File: src/rtl/decoder_seq_n.sv
// Registered N-to-2^N one-hot decoder with LEVEL, PULSE (fixed-length strobe)
// and SCAN (rotating sweep) modes. All outputs come straight from flops.
//
// state | meaning
// IDLE  | no timed activity; y is either a LEVEL decode or off
// PULSE | strobe active, cnt counts the remaining hold edges
// SCAN  | rotating one-hot, index advances every enabled edge
module decoder_seq_n #(
  parameter int N         = 3,
  parameter int PULSE_LEN = 4
) (
  input  logic              clk,
  input  logic              rst,
  input  logic              en,
  input  logic [1:0]        mode,
  input  logic              load,
  input  logic [N-1:0]      a,
  output logic [2**N-1:0]   y,
  output logic              busy,
  output logic [N-1:0]      idx
);

  localparam int OW = 2**N;
  localparam int CW = $clog2(PULSE_LEN) + 1;
  localparam logic [CW-1:0] CNT_LOAD = CW'(PULSE_LEN - 1);

  localparam logic [1:0] M_LEVEL = 2'b00;
  localparam logic [1:0] M_PULSE = 2'b01;
  localparam logic [1:0] M_SCAN  = 2'b10;

  typedef enum logic [1:0] {IDLE, PULSE, SCAN} state_t;

  state_t          state_q, state_d, state_eff;
  logic [OW-1:0]   y_q, y_d;
  logic [N-1:0]    idx_q, idx_d, idx_inc;
  logic [CW-1:0]   cnt_q, cnt_d;

  function automatic logic [OW-1:0] onehot(input logic [N-1:0] sel);
    onehot      = '0;
    onehot[sel] = 1'b1;
  endfunction

  assign idx_inc = idx_q + 1'b1;

  always_ff @(posedge clk or posedge rst) begin
    if (rst) begin
      state_q <= IDLE;
      y_q     <= '0;
      idx_q   <= '0;
      cnt_q   <= '0;
    end else begin
      state_q <= state_d;
      y_q     <= y_d;
      idx_q   <= idx_d;
      cnt_q   <= cnt_d;
    end
  end

  always_comb begin
    state_d = state_q;
    y_d     = y_q;
    idx_d   = idx_q;
    cnt_d   = cnt_q;

    // A busy state only survives while the mode that owns it is still selected;
    // otherwise the new mode's rules are applied as if starting from IDLE.
    state_eff = state_q;
    if (state_q == PULSE && mode != M_PULSE) state_eff = IDLE;
    if (state_q == SCAN  && mode != M_SCAN)  state_eff = IDLE;

    if (!en) begin
      y_d     = '0;
      state_d = IDLE;
      cnt_d   = '0;
    end else begin
      case (mode)
        M_LEVEL: begin
          idx_d   = a;
          y_d     = onehot(a);
          state_d = IDLE;
          cnt_d   = '0;
        end
        M_PULSE: begin
          if (load) begin
            idx_d   = a;
            y_d     = onehot(a);
            cnt_d   = CNT_LOAD;
            state_d = PULSE;
          end else if (state_eff == PULSE) begin
            if (cnt_q != '0) begin
              cnt_d = cnt_q - 1'b1;
            end else begin
              y_d     = '0;
              state_d = IDLE;
            end
          end else begin
            y_d     = '0;
            state_d = IDLE;
            cnt_d   = '0;
          end
        end
        M_SCAN: begin
          cnt_d = '0;
          if (load) begin
            idx_d   = a;
            y_d     = onehot(a);
            state_d = SCAN;
          end else if (state_eff == SCAN) begin
            idx_d = idx_inc;
            y_d   = onehot(idx_inc);
          end else begin
            y_d     = '0;
            state_d = IDLE;
          end
        end
        default: begin
          y_d     = '0;
          state_d = IDLE;
          cnt_d   = '0;
        end
      endcase
    end
  end

  assign y    = y_q;
  assign idx  = idx_q;
  assign busy = (state_q != IDLE);

endmodule
File: config.mk
export PLATFORM = asap7
export DESIGN_NAME = decoder_seq_n
export DESIGN_NICKNAME = d
export VERILOG_FILES = /design/src/rtl/decoder_seq_n.sv
export SDC_FILE = /design/constraint.sdc
export NUM_CORES = 1
export LEC_CHECK = 0
export BUFFER_PORTS_ARGS = -buffer_cell BUFx3_ASAP7_75t_R
export CAP_MARGIN = 20
export CORE_UTILIZATION = 55
export CORNER = BC
export DETAILED_ROUTE_END_ITERATION = 10
export GPL_TIMING_DRIVEN = 1
export MAX_ROUTING_LAYER = M5
export PLACE_DENSITY = 0.82
export SYNTH_ARGS = -nofsm -noshare
export SYNTH_HDL_FRONTEND = slang
export SYNTH_SLANG_ARGS = --single-unit
File: constraint.sdc
# times in ps, capacitances in fF
create_clock -name clk -period 210 [get_ports clk]
set_input_delay 63 -clock clk [delete_from_list [all_inputs] [get_ports clk]]
set_output_delay 63 -clock clk [all_outputs]
set_load 10 [all_outputs]
Yosys cells after proc, flatten, opt, wreduce, memory -nomap -nowiden --
Cells that the tools add are included.
Storage, ports and cells: logic and storage cells 62, bits in registers 16
Operators by class: equal/unequal tests 13, reduce and logical (&&, ||, !) cells 10, add/sub/neg operators 2, mux-type cells 29, order comparisons 4
Operators with widths (number):
- $mux 8 | 6
- $mux 3 | 8
- $pmux 8 s3 | 1
- $mux 2 | 8
- $ne 5x5->1 const B | 2
- $pmux 3 s3 | 1
- $lt 3x4->1 const B | 2
- $demux 1 s3 | 2
- $eq 2x1->1 const B | 3
- $eq 2x2->1 const B | 3
- $ge 3x1->1 const B | 2
- $reduce_bool 3->1 | 2
- $logic_and 1x1->1 | 4
- $ne 2x2->1 const B | 2
- $ne 4x4->1 const B | 1
- $pmux 2 s2 | 1
- $reduce_and 4->1 | 1
- $add 3x1->3 const B | 1
- $ne 3x3->1 const B | 1
- $sub 3x1->3 const B | 1
- $logic_not 2->1 | 1
- $mux 1 | 2
- $ne 2x1->1 const B | 1
- $reduce_and 2->1 | 1
- $reduce_bool 2->1 | 1

Depth between registers and ports, before layout --
Gate-level depths: netlist of run 1.
depth after elaboration 9, gate-level depth with buffers 6, depth with buffers taken out 4

Worst setup path before layout of run 1 --
Ideal clock, no wire load.
kind reg2reg, start register idx_q[2] (netlist: idx[2]), end register y_q[0] (netlist: y[0]), buffers on the path 0, path slack 30.1 ps, library setup time 14.9 ps, arrival 165.0 ps, required time 195.1 ps, stages on the path, launching flop included 5, path through DFFASRHQNx1 -> INVx1 -> AND5x1 -> AO32x1 -> AO22x1
On the way: longest elaborated chain between the ends 9, elaborated cells on any way between the ends 10
RTL lines:
- start: declaration | line 35 | logic [N-1:0] idx_q, idx_d, idx_inc;
- start signal: assignment | line 54 | idx_q <= idx_d;
- $add 3x1->3 * | line 43 | assign idx_inc = idx_q + 1'b1;
- $lt 3x4->1 (implied by the code) or $ge 3x1->1 (tied branches) | line 40 | onehot[sel] = 1'b1;
- $logic_and 1x1->1 (implied by the code) | line 40
- $mux 1 (implied by the code) | line 40
- $demux 1 s3 * | line 40
- $mux 8 * | line 108 | end else if (state_eff == SCAN) begin
- $mux 8 * | line 104 | if (load) begin
- $pmux 8 s3 * | line 76 | case (mode)
- $mux 8 * | line 71 | if (!en) begin
- end signal: assignment | line 53 | y_q <= y_d;
- end: declaration | line 34 | logic [OW-1:0] y_q, y_d;
Mark *: on every way between the ends. The rest lies on a longest branch, timed or not. A chain may end at the register's enable or synchronous reset.

Worst setup path in the final report of run 1 --
start register idx_q[0] (netlist: idx[0]), end output port idx[0]
RTL lines:
- end: declaration | line 20 | output logic [N-1:0] idx
No word-level cell between the ends.

==> flow_metrics.tcl, run 1 <==
set metrics [dict create \
    yosysUniqueCellTypes 28 \
    die_h_um 7.16 \
    ctsHoldBuffers 0 \
    die_area_um2 51.3 \
    drv_slew 0 \
    peakVddDrop_mv 5.54 \
    rrSetupSlack_ps 35 \
    crit_fanout 6 \
    clockBufferDepth 2 \
    max_freq_mhz 5100 \
    rsz0062_at_grt "false" \
    cts_tree "built" \
    hold_start "idx[1]$_DFFE_PP0P_" \
    layout.nets 153 \
    setup_slack_ps 14.0 \
    cts.sinks 16 \
    grt_pass1_vias 1121 \
    swShare 0.425 \
    ys_seq_elements 16 \
    p_switching_uw 95.1 \
    grt_usage 0.0967 \
    skew_ps 2.62 \
    status "completed" \
    hp-class "register to register" \
    totalNegativeSetupSlack_ps 0 \
    ioPinCount 21 \
    fin_crit_sh 0.933 \
    path_cells "INVx1, BUFx3" \
    syn_to_final_growth_pct 22.4 \
    critical_path.slowest_cell "DFFASRHQNx1" \
    postCtsSetupBuffers 0 \
    start_kind "register" \
    cts_buffers 3 \
    core_area_um2 24.9 \
    syn_inst 106 \
    place_ws_ps 17.5 \
    seq_power_share 0.397 \
    drc 0 \
    avgSynthCellArea_um2 0.138 \
    die_x_um 7.16 \
    routedWlPerCell_um 1.55 \
    power-per-cell-area_nw_per_um2 12500 \
    rows 18 \
    ant_nets 0 \
    dr.pass1.iters 2 \
    clk_pin_slew_ps 19 \
    drv_cap 0 \
    yosysWarnings 1 \
    reg2reg_depth 4 \
    critPathCaptureType "output port" \
    netlist_area_um2 14.7 \
    portBuffers 20 \
    worstSkewPairLatency_ps 32 \
    slowest_delay_ps 56 \
    drtIter0Drc 27 \
    grt-ovfl-total 0 \
    cts-root-buf "BUFx2" \
    grt_pass1_wl_um 493 \
    hold_path_depth 1 \
    setup_violations 0 \
    start_util 0.588 \
    post-route-min-period_ps 196 \
    r2r-start "state_q[0]$_DFFE_PP0P_" \
    p_clk_frac 0.239 \
    path_class "register to output port" \
    p_comb_frac 0.365 \
    worstPathArrival_ps 133 \
    critPathRequiredTime_ps 147 \
    r2r-end "idx[0]$_DFFE_PP0P_" \
    place_congestion 0.578 \
    antenna_cells 0 \
    cellLeakagePower_nw 8.38 \
    h-tree-depth 1 \
    drive_gt1_frac 0.268 \
    seq_area_frac_synth 0.414 \
    ctsResizeCount 0 \
    slew_headroom 0.705 \
    wirelength_um 276 \
    vias 1178 \
    p_int_uw 129 \
    min_to "idx[1]$_DFFE_PP0P_" \
    grt_max_degree 17 \
    dpl.hpwl_um 216 \
    via_per_inst 6.62 \
    worst_slew_pin_slew_ps 94.6 \
    hold_viol 0 \
]
kinds of logic (layout without fill, tap and decap cells):
group / after synthesis / in the layout / synth area share
flops: 16 / 16 / 0.414
simple gates: 35 / 35 / 0.237
other cells: 1 / 16 / 0.00298
fa+ha+maj: 1 / 1 / 0.00895
buf+inv: 24 / 45 / 0.102
compound gates: 29 / 29 / 0.236
routing by layer:
metal / wire (um) / vias up / track usage
M1: - / 454 / -
M2: 113 / 640 / 0.174
M3: 132 / 74 / 0.148
M4: 23 / 10 / 0.0207
M5: 5 / 0 / 0.0186
M6: 0 / 0 / -
M7: 0 / - / -
through the flow:
step	instances	hold slack (ps)	area, um^2	total power, mW	util
floorplan	121	42.2	15.3	0.154	-
global placement	175	45.6	17.7	0.172	0.711
detailed placement	175	45.7	17.7	0.172	0.711
CTS	178	45.7	17.9	0.224	0.720
global route	178	46.6	17.9	0.232	0.720
finish	178	45.8	17.9	0.224	0.720
final cells by class:
cell class	count	area, um^2
flip-flops and latches	16	6.07
tie cells	16	0.700
inverters	20	0.933
repair buffers	22	1.92
multi-input cells	65	7.06
fillers	151	6.98
clock buffers	3	0.219
well taps	36	1.05
cells in the mapped netlist, drive strengths merged:
cell type  count  share of area
AO21           3          0.018
AO32           7          0.056
NOR3           1          0.011
MAJ            1         0.0089
AND2           4          0.024
OR5            1         0.0080
AO22           9          0.081
NAND2          2          0.012
NOR2           4          0.024
INV           20          0.064
OA21           4          0.028
OR3            1         0.0060
OR4            5          0.035
AND4           4          0.028
TIEHI          1         0.0030
OAI21          1         0.0080
OR2            1         0.0060
AOI22          2          0.020
OAI22          1         0.0099
BUF            4          0.039
OA211          2          0.016
AND3           6          0.036
DFFASRHQN     16           0.41
AND5           6          0.048
power by group through the flow:
stage	Clock, mW	Sequential [mW]	Combinational (mW)
after detailed placement	0	0.0911	0.0813
after global routing	0.0574	0.0895	0.0847
after floorplan	0	0.0897	0.0645
final	0.0535	0.0888	0.0816
after global placement	0	0.0910	0.0805
after CTS	0.0535	0.0889	0.0815
sequential cells by signal, indices dropped and copies added, names as in the netlist:
name and cells:
cnt_q 3, idx 3, state_q 2, y 8
worst max-delay path: cells and delay by family (launching register included):
| family | cells | cell delay [ps] |
|---|---|---|
| flip-flops | 1 | 56 |
| buffers and inverters | 2 | 44 |
worst max-delay path by stage:
stage | from | end | slack (ps) | cells after the start
after floorplan | idx[2]$_DFFE_PP0P_ | y[0]$_DFFE_PP0P_ | 30 | 4
after global placement | load | idx[0]$_DFFE_PP0P_ | 19 | 5
after detailed placement | load | idx[0]$_DFFE_PP0P_ | 18 | 5
after CTS | idx[0]$_DFFE_PP0P_ | idx[0] | 14 | 2
after global routing | idx[0]$_DFFE_PP0P_ | idx[0] | 8 | 2
final | idx[0]$_DFFE_PP0P_ | idx[0] | 14 | 2
placed cells by master, fill, tap and decap left out:
cell and n:
AND2x2 4, AND3x1 6, AND4x1 4, AND5x1 6
AO21x1 3, AO22x1 9, AO32x1 7, AOI22x1 2
BUFx2 3, BUFx3 22, DFFASRHQNx1 16, INVx1 19
INVx5 1, MAJx2 1, NAND2x1 2, NOR2x1 4
NOR3x1 1, OA211x2 2, OA21x2 4, OAI21x1 1
OAI22x1 1, OR2x2 1, OR3x1 1, OR4x1 5
OR5x1 1, TIEHIx1 16
Note: power is estimated with default switching activity, not from simulation.
==> run 2, diff against run 1 <==
==> constraint.sdc (replaced) <==
# times in ps, capacitances in fF
create_clock -name clk -period 192 [get_ports clk]
set_input_delay 57.6 -clock clk [delete_from_list [all_inputs] [get_ports clk]]
set_output_delay 57.6 -clock clk [all_outputs]
set_load 10 [all_outputs]
==> flow_metrics.tcl, run 2 (synthesis gave the netlist of run 1 again) <==
set metrics [dict create \
    placed_cells 179 \
    hp-class "primary input to register" \
    p_total_uw 253 \
    status "completed" \
    rows 18 \
    path_class "register to output port" \
    worstPathArrival_ps 130 \
    layout.nets 160 \
    portBuffers 20 \
    die_area_um2 51.3 \
    setup_violations 0 \
    setup_slack_ps 4.49 \
    drc 0 \
    hold_start "a[2]" \
    routedWlPerCell_um 1.56 \
    cellLeakagePower_nw 9.01 \
    dr.pass1.iters 4 \
    critPathRequiredTime_ps 134 \
    grt_pass1_wl_um 497 \
    crit_fanout 6 \
    start_util 0.588 \
    seqCellArea_um2 6.07 \
    worst_slew_pin_slew_ps 98.7 \
    clk_pin_slew_ps 20 \
    antenna_cells 0 \
    grt_max_degree 17 \
    syn_to_final_growth_pct 26.5 \
    ant_nets 0 \
    m2_length_um 105 \
    drv_cap 0 \
    ioPinCount 21 \
    seq_power_share 0.374 \
    wl_m4_um 30 \
    multi_input_area_um2 7.06 \
    totalNegativeSetupSlack_ps 0 \
    vias 1209 \
    p_int_uw 146 \
    rsz0062_at_grt "false" \
    cts_buffers 3 \
    place_congestion 0.560 \
    wirelength_um 289 \
    swShare 0.421 \
    dr_wl_m3_um 146 \
    startpoint "state_q[0]$_DFFE_PP0P_" \
    dpl.hpwl_um 223 \
    die_h_um 7.16 \
    cts-root-buf "BUFx2" \
    start_kind "register" \
    slew_headroom 0.692 \
    final_common_cell "BUFx3" \
    drv_slew 0 \
    via_per_inst 6.54 \
    r2r-start "cnt_q[0]$_DFFE_PP0P_" \
    place_ws_ps 4.78 \
    clockBufferDepth 2 \
    peakVddDrop_mv 6.57 \
    fin_crit_sh 0.977 \
    drive_gt1_frac 0.302 \
    grt_usage 0.0972 \
    h-tree-depth 1 \
    final_cell_mix "29 x BUFx3, 19 x INVx1, 16 x DFFASRHQNx1, 16 x TIEHIx1, 9 x AO22x1" \
    p_clk_frac 0.234 \
    worstSkewPairLatency_ps 32 \
    critPathCaptureType "output port" \
    grt-ovfl-total 0 \
    skew_ps 2.44 \
    cts_tree "built" \
    post-route-min-period_ps 188 \
    power-per-cell-area_nw_per_um2 13600 \
    die_x_um 7.16 \
    ctsHoldBuffers 0 \
    p_switching_uw 106 \
    fill_cells 138 \
    drtIter0Drc 25 \
    ctsResizeCount 0 \
    p_comb_frac 0.393 \
    core_area_um2 24.9 \
    max_freq_mhz 5330 \
    largest_register_ffs 8 \
    layoutNonFillerInstCount 185 \
    hold_viol 0 \
    grt_pass1_vias 1160 \
    cts.sinks 16 \
]
==> run 2: changes by cell type in the layout (fill, tap and decap cells not counted) <==
cell	delta
BUFx3	+7
==> run 2: worst max-delay path, stage by stage, from the launching register on <==
cell and delay [ps]:
DFFASRHQNx1 46, BUFx3 20, NAND2x1 8, BUFx3 22
==> run 2: through the flow <==
| stage | hold WS, ps | instance area [um^2] | util |
|---|---|---|---|
| CTS | 43.3 | 18.3 | 0.734 |
| floorplan | 42.2 | 15.3 | - |
| global route | 42.5 | 18.6 | 0.744 |
| finish | 43.2 | 18.6 | 0.744 |
| global placement | 46.3 | 18.1 | 0.725 |
| detailed placement | 46.3 | 18.1 | 0.725 |
==> run 2: power groups by stage <==
stage          combinational [mW]  sequential (mW)  clock (mW)
2_1_floorplan              0.0706           0.0981           0
3_3_place_gp               0.0906           0.0993           0
3_5_place_dp               0.0914           0.0992           0
4_1_cts                    0.0917           0.0967      0.0590
5_1_grt                     0.102           0.0949      0.0635
6_report                   0.0992           0.0944      0.0591
==> run 2: final cells by class <==
type                       instances  share of cell area
sequential                        16               0.327
clock buffer                       3              0.0118
tie                               16              0.0377
timing repair buffer              29               0.137
inverter                          20              0.0503
tap                               36              0.0566
multi-input combinational         65               0.380
==> run 2: per-layer routing <==
layer  vias up  part of all wire  global-route usage
M7           -                 0                   -
M1         468                 -                   -
M5           0             0.021              0.0211
M6           0                 0                   -
M2         641              0.36               0.160
M4          12              0.10              0.0207
M3          88              0.51               0.160
==> run 2: worst paths after layout <==
kind                                      endpoint  slack (ps)  cells after the start
worst max-delay path                          busy           4                      3
worst min-delay path            idx[2]$_DFFE_PP0P_          43                      3
worst max register to register    y[5]$_DFFE_PP0P_          23                      4
worst min register to register  idx[1]$_DFFE_PP0P_          46                      1
max in group asynchronous       idx[1]$_DFFE_PP0P_         130                      2
min in group asynchronous         y[3]$_DFFE_PP0P_          45                      2
==> run 2: repair_timing <==
action	in CTS	in global routing
setup endpoints to repair	0	3
endpoints found under the hold margin	0	0
setup buffers	0	3
==> run 3, diff against run 2 <==
--- a/config.mk
+++ b/config.mk
@@ -7,12 +7,12 @@
 export LEC_CHECK = 0
 export BUFFER_PORTS_ARGS = -buffer_cell BUFx3_ASAP7_75t_R
 export CAP_MARGIN = 20
-export CORE_UTILIZATION = 55
+export CORE_UTILIZATION = 50
 export CORNER = BC
 export DETAILED_ROUTE_END_ITERATION = 10
 export GPL_TIMING_DRIVEN = 1
 export MAX_ROUTING_LAYER = M5
-export PLACE_DENSITY = 0.82
+export PLACE_DENSITY = 0.79
 export SYNTH_ARGS = -nofsm -noshare
 export SYNTH_HDL_FRONTEND = slang
 export SYNTH_SLANG_ARGS = --single-unit
==> constraint.sdc (replaced) <==
# times in ps, capacitances in fF
create_clock -name clk -period 170 [get_ports clk]
set_input_delay 8.5 -clock clk [delete_from_list [all_inputs] [get_ports clk]]
set_output_delay 8.5 -clock clk [all_outputs]
set_load 10 [all_outputs]
==> flow_metrics.tcl, run 3 (synthesis gave the netlist of run 1 again) <==
set metrics [dict create \
    place_congestion 0.550 \
    clockBufferDepth 2 \
    cts_tree "built" \
    hold_viol 0 \
    syn_to_final_growth_pct 27.1 \
    worstSkewPairLatency_ps 32 \
    status "completed" \
    postCtsSetupBuffers 0 \
    place_ws_ps 10.6 \
    fin_crit_sh 0.969 \
    start_kind "register" \
    grt-ovfl-total 0 \
    start_util 0.535 \
    drtIter0Drc 22 \
    power-per-cell-area_nw_per_um2 15100 \
    grt_usage 0.0900 \
    rows 19 \
    critPathCaptureType "register" \
    drv_cap 0 \
    grt_pass1_vias 1133 \
    cts.sinks 16 \
    whs_ps 5.06 \
    skew_ps 2.40 \
    final_cell_mix "23 x BUFx3, 16 x INVx1, 16 x DFFASRHQNx1, 16 x TIEHIx1, 10 x BUFx2" \
    drive_gt1_frac 0.327 \
    layout.nets 161 \
    totalNegativeSetupSlack_ps 0 \
    die_x_um 7.42 \
    largest_register_ffs 8 \
    final_common_cell "BUFx3" \
    slew_headroom 0.693 \
    clk_pin_slew_ps 20 \
    post-route-min-period_ps 165 \
    antenna_cells 0 \
    cts-root-buf "BUFx2" \
    seqCellArea_um2 6.07 \
    p_total_uw 282 \
    drc 0 \
    max_freq_mhz 6070 \
    cellLeakagePower_nw 9.00 \
    ant_nets 0 \
    portBuffers 20 \
    fill_cells 157 \
    multi_input_area_um2 7.06 \
    setup_slack_ps 5.21 \
    wirelength_um 303 \
    path_class "register to register" \
    die_h_um 7.42 \
    drv_slew 0 \
    ioPinCount 21 \
    worst_slew_pin_slew_ps 98.3 \
    grt_pass1_wl_um 512 \
    core_area_um2 27.4 \
    peakVddDrop_mv 6.91 \
    worstPathArrival_ps 183 \
    die_area_um2 55.0 \
    setup_violations 0 \
    grt_max_degree 17 \
    vias 1247 \
    h-tree-depth 1 \
    rsz0062_at_grt "false" \
    via_per_inst 6.63 \
    crit_fanout 9 \
    cts_buffers 3 \
    critPathRequiredTime_ps 189 \
    hp-class "primary input to register" \
    dpl.hpwl_um 237 \
    dr.pass1.iters 2 \
    routedWlPerCell_um 1.61 \
]
-- run 3: cell count changes in the layout (fill, tap and decap cells not counted) --
cell | before | now
BUFx2 | 3 | 10
INVx1 | 19 | 16
INVx2 | 0 | 3
BUFx3 | 29 | 23
-- run 3: layout make-up --
type	count	area share
tap	38	0.0594
clock buffer	3	0.0117
inverter	20	0.0524
tie	16	0.0375
multi-input combinational	65	0.378
sequential	16	0.325
timing repair buffer	30	0.135
-- run 3: worst max-delay path: stages (launching register included) --
cell         delay, ps
DFFASRHQNx1         49
AND2x2              23
NAND2x1             11
AND5x1              43
AO22x1              25
-- run 3: metrics by stage --
| stage | instances | utilization | instance area, um^2 |
|---|---|---|---|
| floorplan | 121 | - | 15.4 |
| global placement | 178 | 0.653 | 17.9 |
| detailed placement | 178 | 0.653 | 17.9 |
| CTS | 188 | 0.680 | 18.6 |
| global route | 188 | 0.680 | 18.6 |
| finish | 188 | 0.680 | 18.6 |
-- run 3: what timing repair did --
| item | in CTS | in global routing |
|---|---|---|
| gates resized for setup | 0 | 0 |
| hold endpoints to repair | 29 | 0 |
| hold buffers | 7 | 0 |
-- run 3: power by group --
part           internal (mW)  total, mW  switching (mW)
clock network         0.0241     0.0662          0.0422
registers             0.0990      0.110          0.0113
logic                 0.0388      0.106          0.0669
-- run 3: path summary, 6_finish.rpt --
check | from | endpoint | slack (ps) | cells after the start
max in group asynchronous | rst | state_q[1]$_DFFE_PP0P_ | 145 | 3
worst max register to register | cnt_q[0]$_DFFE_PP0P_ | y[7]$_DFFE_PP0P_ | 5 | 4
worst max-delay path | cnt_q[0]$_DFFE_PP0P_ | y[7]$_DFFE_PP0P_ | 5 | 4
worst min register to register | idx[1]$_DFFE_PP0P_ | idx[1]$_DFFE_PP0P_ | 47 | 1
worst min-delay path | a[1] | idx[1]$_DFFE_PP0P_ | 5 | 4
min in group asynchronous | rst | y[5]$_DFFE_PP0P_ | 8 | 3
-- run 3: metal layers --
metal | up-vias | wire [um] | global-route usage
M7 | - | 0 | -
M6 | 0 | 0 | -
M5 | 0 | 9 | 0.0229
M4 | 16 | 31 | 0.0174
M3 | 106 | 151 | 0.141
M2 | 655 | 111 | 0.156
M1 | 470 | - | -
